[src/rtl/morfoloji_pkg.sv]
// morfoloji_pkg
// Shared definitions for the morphology unit.
//   MOD_*     : operation codes carried on mod_i
//   durum_t   : FSM state encoding (BOS idle, TARA scan, CIKIS result held)
//   kimlik()  : identity element of the reduction for a given operation,
//               used both to seed the accumulator and to pad unused lanes
package morfoloji_pkg;

  localparam logic [1:0] MOD_EROZ = 2'd0;
  localparam logic [1:0] MOD_GENL = 2'd1;
  localparam logic [1:0] MOD_MIN  = 2'd2;
  localparam logic [1:0] MOD_MAX  = 2'd3;

  localparam int MAX_PIX_W = 16;

  typedef enum logic [1:0] {
    BOS   = 2'd0,
    TARA  = 2'd1,
    CIKIS = 2'd2
  } durum_t;

  // All-ones (low pix_w bits) for the min-like operations, zero for the
  // max-like ones. Callers keep only the low pix_w bits of the result.
  function automatic logic [MAX_PIX_W-1:0] kimlik(input logic [1:0] mode,
                                                  input int pix_w);
    logic [MAX_PIX_W-1:0] r;
    if (mode == MOD_EROZ || mode == MOD_MIN)
      r = {MAX_PIX_W{1'b1}} >> (MAX_PIX_W - pix_w);
    else
      r = '0;
    return r;
  endfunction

endpackage

[src/rtl/morfoloji_islem_if.sv]
// morfoloji_islem_if
// Window-in / pixel-out handshake bundle of the morphology unit.
//   mod_i, pencere_i, valid_i : window transaction from the window generator
//   ready_o                   : unit can accept a window
//   veri_o, valid_o           : result pixel towards the pixel writer
//   ready_i                   : pixel writer accepts the result
// slave is the unit side, master the upstream/downstream side.
interface morfoloji_islem_if #(
  parameter int PIX_W = 8,
  parameter int N     = 9
);

  logic [1:0]         mod_i;
  logic [N*PIX_W-1:0] pencere_i;
  logic               valid_i;
  logic               ready_o;
  logic [PIX_W-1:0]   veri_o;
  logic               valid_o;
  logic               ready_i;

  modport master (
    output mod_i, pencere_i, valid_i, ready_i,
    input  ready_o, veri_o, valid_o
  );

  modport slave (
    input  mod_i, pencere_i, valid_i, ready_i,
    output ready_o, veri_o, valid_o
  );

endinterface

[src/rtl/morfoloji_serit.sv]
// morfoloji_serit
// Combinational LANES-wide reduction over one group of window taps.
//   taps_i  : LANES taps, lane l at bits [l*PIX_W +: PIX_W]
//   mask_i  : per-lane valid; masked lanes behave as the identity element
//   mod_i   : operation code
//   deger_o : min (MOD_MIN) or max (MOD_MAX) of the valid lanes
//   karar_o : a valid lane decides a binary result on its own
//             (zero tap for erosion, nonzero tap for dilation)
module morfoloji_serit
  import morfoloji_pkg::*;
#(
  parameter int PIX_W = 8,
  parameter int LANES = 3
) (
  input  logic [LANES*PIX_W-1:0] taps_i,
  input  logic [LANES-1:0]       mask_i,
  input  logic [1:0]             mod_i,
  output logic [PIX_W-1:0]       deger_o,
  output logic                   karar_o
);

  logic [PIX_W-1:0] tap;

  // Start from the identity so masked lanes never influence the result.
  always_comb begin
    deger_o = PIX_W'(kimlik(mod_i, PIX_W));
    karar_o = 1'b0;
    tap     = '0;
    for (int l = 0; l < LANES; l++) begin
      tap = taps_i[l*PIX_W +: PIX_W];
      if (mask_i[l]) begin
        case (mod_i)
          MOD_EROZ: if (tap == '0) karar_o = 1'b1;
          MOD_GENL: if (tap != '0) karar_o = 1'b1;
          MOD_MIN:  if (tap < deger_o) deger_o = tap;
          default:  if (tap > deger_o) deger_o = tap;
        endcase
      end
    end
  end

endmodule

[src/rtl/morfoloji_islem.sv]
// morfoloji_islem
// WIN x WIN morphology unit: binary erosion/dilation, gray min/max.
// One window per transaction; LANES taps are folded per scan cycle, and the
// binary modes stop at the first group holding a decisive tap.
//   clk_i  : clock, rising edge
//   rst_i  : asynchronous active-high reset
//   en_i   : block enable, low aborts and clears on the next edge
//   bus    : morfoloji_islem_if.slave (window in, result out)
module morfoloji_islem
  import morfoloji_pkg::*;
#(
  parameter int PIX_W = 8,
  parameter int WIN   = 3,
  parameter int LANES = 3
) (
  input  logic              clk_i,
  input  logic              rst_i,
  input  logic              en_i,
  morfoloji_islem_if.slave  bus
);

  localparam int N     = WIN * WIN;
  localparam int S     = (N + LANES - 1) / LANES;
  localparam int IDX_W = $clog2(S * LANES + 1);

  durum_t             durum_q;
  logic [N*PIX_W-1:0] pencere_q;
  logic [1:0]         mod_q;
  logic [IDX_W-1:0]   idx_q;
  logic [PIX_W-1:0]   acc_q;
  logic [PIX_W-1:0]   veri_q;
  logic               valid_q;
  logic               bos_q;

  logic [LANES*PIX_W-1:0] serit_taps;
  logic [LANES-1:0]       serit_mask;
  logic [PIX_W-1:0]       serit_deger;
  logic                   serit_karar;
  logic [PIX_W-1:0]       katla;
  logic                   son_grup;

  // Select taps [idx, idx+LANES); lanes past the last tap are masked off.
  always_comb begin
    serit_taps = '0;
    serit_mask = '0;
    for (int l = 0; l < LANES; l++) begin
      if (int'(idx_q) + l < N) begin
        serit_taps[l*PIX_W +: PIX_W] = pencere_q[(int'(idx_q) + l)*PIX_W +: PIX_W];
        serit_mask[l] = 1'b1;
      end
    end
  end

  morfoloji_serit #(
    .PIX_W (PIX_W),
    .LANES (LANES)
  ) u_serit (
    .taps_i  (serit_taps),
    .mask_i  (serit_mask),
    .mod_i   (mod_q),
    .deger_o (serit_deger),
    .karar_o (serit_karar)
  );

  // In binary modes the accumulator keeps its identity seed, which is
  // exactly the result when no decisive tap shows up before the end.
  always_comb begin
    katla    = acc_q;
    son_grup = (int'(idx_q) + LANES >= N);
    if (mod_q == MOD_MIN) begin
      if (serit_deger < acc_q) katla = serit_deger;
    end else if (mod_q == MOD_MAX) begin
      if (serit_deger > acc_q) katla = serit_deger;
    end
  end

  // bos_q mirrors "state is BOS" but stays low through reset so ready_o
  // only follows en_i once the block has seen a clock out of reset.
  always_ff @(posedge clk_i or posedge rst_i) begin
    if (rst_i) begin
      durum_q   <= BOS;
      pencere_q <= '0;
      mod_q     <= MOD_EROZ;
      idx_q     <= '0;
      acc_q     <= '0;
      veri_q    <= '0;
      valid_q   <= 1'b0;
      bos_q     <= 1'b0;
    end else if (!en_i) begin
      durum_q   <= BOS;
      pencere_q <= '0;
      idx_q     <= '0;
      acc_q     <= '0;
      veri_q    <= '0;
      valid_q   <= 1'b0;
      bos_q     <= 1'b1;
    end else begin
      case (durum_q)
        BOS: begin
          bos_q <= 1'b1;
          if (bus.valid_i && bus.ready_o) begin
            pencere_q <= bus.pencere_i;
            mod_q     <= bus.mod_i;
            idx_q     <= '0;
            acc_q     <= PIX_W'(kimlik(bus.mod_i, PIX_W));
            durum_q   <= TARA;
            bos_q     <= 1'b0;
          end
        end
        TARA: begin
          acc_q <= katla;
          idx_q <= idx_q + IDX_W'(LANES);
          // A decisive tap flips the binary result away from the identity.
          if (serit_karar) begin
            veri_q  <= ~acc_q;
            valid_q <= 1'b1;
            durum_q <= CIKIS;
          end else if (son_grup) begin
            veri_q  <= katla;
            valid_q <= 1'b1;
            durum_q <= CIKIS;
          end
        end
        CIKIS: begin
          if (bus.ready_i) begin
            valid_q <= 1'b0;
            durum_q <= BOS;
            bos_q   <= 1'b1;
          end
        end
        default: durum_q <= BOS;
      endcase
    end
  end

  assign bus.ready_o = en_i & bos_q;
  assign bus.veri_o  = veri_q;
  assign bus.valid_o = valid_q;

endmodule
[src/flat_wrapper.sv]
// flat-port wrapper written by rule: the top's interface ports become plain ports
module morfoloji_islem_flat import morfoloji_pkg::*;
#(
  parameter int PIX_W = 8,
  parameter int WIN   = 3,
  parameter int LANES = 3
)
  (clk_i, rst_i, en_i, bus_mod_i, bus_pencere_i, bus_valid_i, bus_ready_i, bus_ready_o, bus_veri_o, bus_valid_o);
  morfoloji_islem_if #(.PIX_W(PIX_W)) bus_i ();
  input  logic clk_i;
  input  logic rst_i;
  input  logic en_i;
  input wire logic [$bits(bus_i.mod_i)-1:0] bus_mod_i;
  input wire logic [$bits(bus_i.pencere_i)-1:0] bus_pencere_i;
  input wire logic [$bits(bus_i.valid_i)-1:0] bus_valid_i;
  input wire logic [$bits(bus_i.ready_i)-1:0] bus_ready_i;
  output wire logic [$bits(bus_i.ready_o)-1:0] bus_ready_o;
  output wire logic [$bits(bus_i.veri_o)-1:0] bus_veri_o;
  output wire logic [$bits(bus_i.valid_o)-1:0] bus_valid_o;
  assign bus_i.mod_i = bus_mod_i;
  assign bus_i.pencere_i = bus_pencere_i;
  assign bus_i.valid_i = bus_valid_i;
  assign bus_i.ready_i = bus_ready_i;
  assign bus_ready_o = bus_i.ready_o;
  assign bus_veri_o = bus_i.veri_o;
  assign bus_valid_o = bus_i.valid_o;
  morfoloji_islem #(.PIX_W(PIX_W), .WIN(WIN), .LANES(LANES)) u_core (.clk_i(clk_i), .rst_i(rst_i), .en_i(en_i), .bus(bus_i));
endmodule
[config.mk]
export PLATFORM = asap7
export DESIGN_NAME = morfoloji_islem_flat
export DESIGN_NICKNAME = d
export VERILOG_FILES = /design/src/rtl/morfoloji_pkg.sv /design/src/rtl/morfoloji_islem_if.sv /design/src/rtl/morfoloji_serit.sv /design/src/rtl/morfoloji_islem.sv /design/src/flat_wrapper.sv
export SDC_FILE = /design/constraint.sdc
export NUM_CORES = 1
export LEC_CHECK = 0
export ABC_AREA = 1
export BUFFER_PORTS_ARGS = -buffer_cell BUFx2_ASAP7_75t_R
export CAP_MARGIN = 15
export CELL_PAD_IN_SITES_DETAIL_PLACEMENT = 0
export CELL_PAD_IN_SITES_GLOBAL_PLACEMENT = 2
export CORE_MARGIN = 1
export CORE_UTILIZATION = 35
export CORNER = TC
export CTS_CLUSTER_DIAMETER = 40
export DETAILED_ROUTE_END_ITERATION = 12
export MAX_ROUTING_LAYER = M5
export PLACE_DENSITY_LB_ADDON = 0.1
export RECOVER_POWER = 50
export SYNTH_ARGS = -nofsm -noshare
export SYNTH_HDL_FRONTEND = slang
export SYNTH_SLANG_ARGS = --single-unit
export TNS_END_PERCENT = 30
[constraint.sdc]
# times in ps, capacitances in fF
create_clock -name clk_i -period 920 [get_ports clk_i]
set_input_delay 46 -clock clk_i [delete_from_list [all_inputs] [get_ports clk_i]]
set_output_delay 46 -clock clk_i [all_outputs]
set_load 10 [all_outputs]
==> impl_metrics.csv <==
group,metric,value,unit
timing,tightest_slew,451.9,ps
synthesis,ys_types,38,
setup_path,r2r_setup_slack,-33,ps
global_route,first_global_vias,11790,
synthesis,seq_area_frac_synth,25.35,%
clock_tree,tritoncts,"done",
place,hpwlAfterDp,3327,µm
layout,final_nets,1817,
timing,finalCritPeriodShare,103.6,%
setup_path,crit-reg2reg-capture,"u_core.bus.veri_o[1]",
synthesis,ys_seq_elements,98,
floorplanning,die_h,22.46,µm
hold_path,hold-path-cell-count,3,
timing,finalHoldViolations,0,
synthesis,ys.warnings.count,1,
pwr,irDropWorstVdd,0.003182,V
flow_run,maxCapViolations,0,
timing,fin_worst_skew,6.795,ps
routing,drt_iter0_drc,213,
clock_tree,htree_levels,3,
synthesis,ys_async_sr_fraction,100.0,%
setup_path,critPathKind,"reg -> reg",
floorplanning,die_x,22.46,µm
clock_tree,root_buffer,"BUFx4",
routing,totalWireLength,4200,µm
routing,drtAntennaViolNets,0,
timing,fin_crit,953.4,ps
layout,drive_above_1_share,30.87,%
synthesis,syn-cell-area,146.6,µm²
global_route,grt_pass1_wl,6403,µm
timing,drv_slew,51,
global_route,grt_max_degree,75,
routing,num_vias,12610,
floorplanning,num_rows,75,
setup_path,critPathCaptureType,"flop",
pwr,p_leak,0.1550,µW
floorplanning,die-area,504.6,µm²
routing,dr.pass1.iters,4,
timing,setup_viol,14,
clock_tree,clk_latency,76,ps
clock_tree,numCtsBuffers,9,
hold_path,min_path_type,"in -> reg",
clock_tree,cts.clk_slew.worst_paths,34,ps
setup_path,required,977,ps
timing,fmax,1049,MHz
floorplanning,ioPinCount,89,
place,place_congestion,0.6666,
global_route,gr-total-overflow,0,
timing,setup_ws,-33.39,ps
routing,drc_errors,0,
timing,finalSetupTns,-370.1,ps
setup_path,reg2reg_from,"u_core.idx_q[0]",
outcome,violations,"slew limit, setup timing",
setup_path,worstPathArrival,1011,ps
place,place_area,170.2,µm²
setup_path,critPathMostFrequentCell,"OAI21x1",
floorplanning,initial_core_util,35.46,%
timing,max_slew_margin,-41.21,%
setup_path,crit_path_max_fanout,20,
pwr,p_per_area,9204,nW/µm²
routing,wire_per_inst,2.219,µm
clock_tree,clock_sinks,98,
synthesis,postSynthCellCount,1296,
synthesis,synth.avg_cell_area,0.1131,µm²
setup_path,max_stage_delay,70,ps
setup_path,rr_worst_depth,40,
layout,final_util,45.69,%
setup_path,slowest_stage,"DFFASRHQNx1",
place,io_buffers,88,
setup_path,critical_path_buf_inv_count,4,
hold_path,hold_start,"bus_pencere_i[9]",
hold_path,holdPathEnd,"u_core.pencere_q[9]",
outcome,status,"finished with violations",
floorplanning,coreArea,413.3,µm²
layout,fin_area,188.8,µm²
layout,diodes,0,
setup_path,startpoint_type,"flop",
clock_tree,clockBufferDepth,2,
timing,grt_setup_unrepaired,"yes",
setup_path,crit_family,"simple AND/OR/NAND/NOR gates",
synthesis,synth-main-ff-cell,"DFFASRHQNx1",
routing,routed_via_density,6.662,
layout,area_delta_synth_final,28.84,%
global_route,grt.total_usage,13.14,%
[flip-flops by register name, indices dropped and copies added, names as in the netlist]
| name | count |
|---|---|
| u_core.pencere_q | 72 |
| u_core.bus.valid_o | 1 |
| u_core.idx_q | 4 |
| u_core.bus.veri_o | 8 |
| u_core.bos_q | 1 |
| u_core.durum_q | 2 |
| u_core.mod_q | 2 |
| u_core.acc_q | 8 |
[cell usage after synthesis, types with 6 or more instances]
library cell | count | area, µm²
INVx1 | 203 | 8.879
NAND2x1 | 166 | 14.52
NOR2x1 | 158 | 13.82
OAI21x1 | 135 | 15.75
AO21x1 | 122 | 10.67
AOI21x1 | 113 | 13.18
DFFASRHQNx1 | 98 | 37.15
AO32x1 | 77 | 8.981
BUFx2 | 53 | 3.864
AND2x2 | 27 | 2.362
OA21x2 | 24 | 2.449
AND3x1 | 16 | 1.400
XOR2x2 | 14 | 2.245
NAND3x1 | 12 | 1.925
OR3x1 | 10 | 0.8748
BUFx3 | 9 | 0.7873
BUFx6f | 8 | 1.166
NAND2x2 | 7 | 1.021
NOR2x2 | 6 | 0.8748
NOR3x1 | 6 | 0.9623
[worst max-delay path by stage]
stage	from	end	cells after the start
finish	u_core.idx_q[0]	u_core.bus.veri_o[1]	40
global route	u_core.idx_q[1]	u_core.bus.veri_o[1]	42
CTS	u_core.idx_q[1]	u_core.bus.veri_o[3]	41
detailed placement	u_core.idx_q[0]	u_core.acc_q[1]	40
global placement	u_core.idx_q[0]	u_core.acc_q[3]	40
floorplan	u_core.idx_q[2]	u_core.acc_q[5]	40
[metal layers]
metal / wire length (µm) / part of all wire (%) / track usage [%] / up-vias
M1: - / - / - / 5089
M2: 1712 / 41 / 22.86 / 7079
M3: 2264 / 54 / 22.24 / 367
M4: 155 / 3.7 / 1.913 / 76
M5: 68 / 1.6 / 1.531 / 0
M6: 0 / 0 / - / 0
M7: 0 / 0 / - / -
[logic make-up after synthesis]
kind of cell | share of synthesized area, %
buffers and inverters | 10.91
xor gates and xnor gates | 1.651
DFF | 25.35
AOI/OAI and AO/OA | 35.83
other | 0.02984
and+or+nand+nor | 26.23
[layout make-up]
type	instances	area, µm²
inverter	210	9.462
fill	2353	224.5
tap	150	4.374
timing repair buffer	411	36.06
tie	98	4.287
multi-input combinational	910	94.95
clock buffer	9	0.9185
clock inverter	7	1.648
sequential	98	37.15
[cell usage in the layout, fill, tap and decap left out, types with 3 or more instances in the layout]
cell type	Yosys	routed
AOI21x1	113	113
BUFx12f	0	5
AO21x1	122	122
BUFx6f	8	25
AO32x1	77	77
CKINVDCx6p67	0	3
AND3x1	16	16
BUFx4	2	9
TIEHIx1	1	98
DFFASRHQNx1	98	98
INVx3	3	4
INVx2	2	3
NOR3x1	6	6
OA21x2	24	24
NAND3x1	12	11
XOR2x2	14	14
INVx1	203	202
NAND2x1	166	150
OR3x1	10	10
AOI22x1	3	3
NOR2x2	6	12
OAI21x1	135	135
NAND2x2	7	23
BUFx3	9	157
AND2x2	27	25
BUFx2	53	219
AND4x1	3	3
NOR2x1	158	152
[through the flow]
stage / power (µW) / hold slack, ps / setup slack [ps] / std cells
3_5_place_dp: 1556 / 64.54 / -33.28 / 1707
2_1_floorplan: 1224 / 53.90 / -55.94 / 1393
4_1_cts: 1687 / 0.1445 / -29.55 / 1839
6_report: 1738 / 6.088 / -33.39 / 1893
5_1_grt: 1821 / 0.04477 / -71.12 / 1893
3_3_place_gp: 1555 / 64.15 / -32.29 / 1707
[power breakdown]
part           switching (µW)  leakage, µW  internal [µW]
Combinational             850        0.138            637
Sequential               34.0       0.0150            141
Clock                    52.8      0.00215           23.7
Total                     937        0.155            801
[worst register-to-register path: cells and delay by family (launching register included)]
family	cells	stage delay [ps]
simple gates	20	408
compound gates	15	318
buf+inv	4	111
flops	1	70
xor+xnor	1	30
[repair_timing]
action                                  in CTS  in global routing
resized for setup                           19                 24
hold buffers                               100                 30
cloned                                       1                  2
pin swaps                                   41                 36
hold endpoints to repair                    84                 30
setup buffers                               15                 22
endpoints found under the setup margin      14                 14
(Power assumes the default switching activity.)
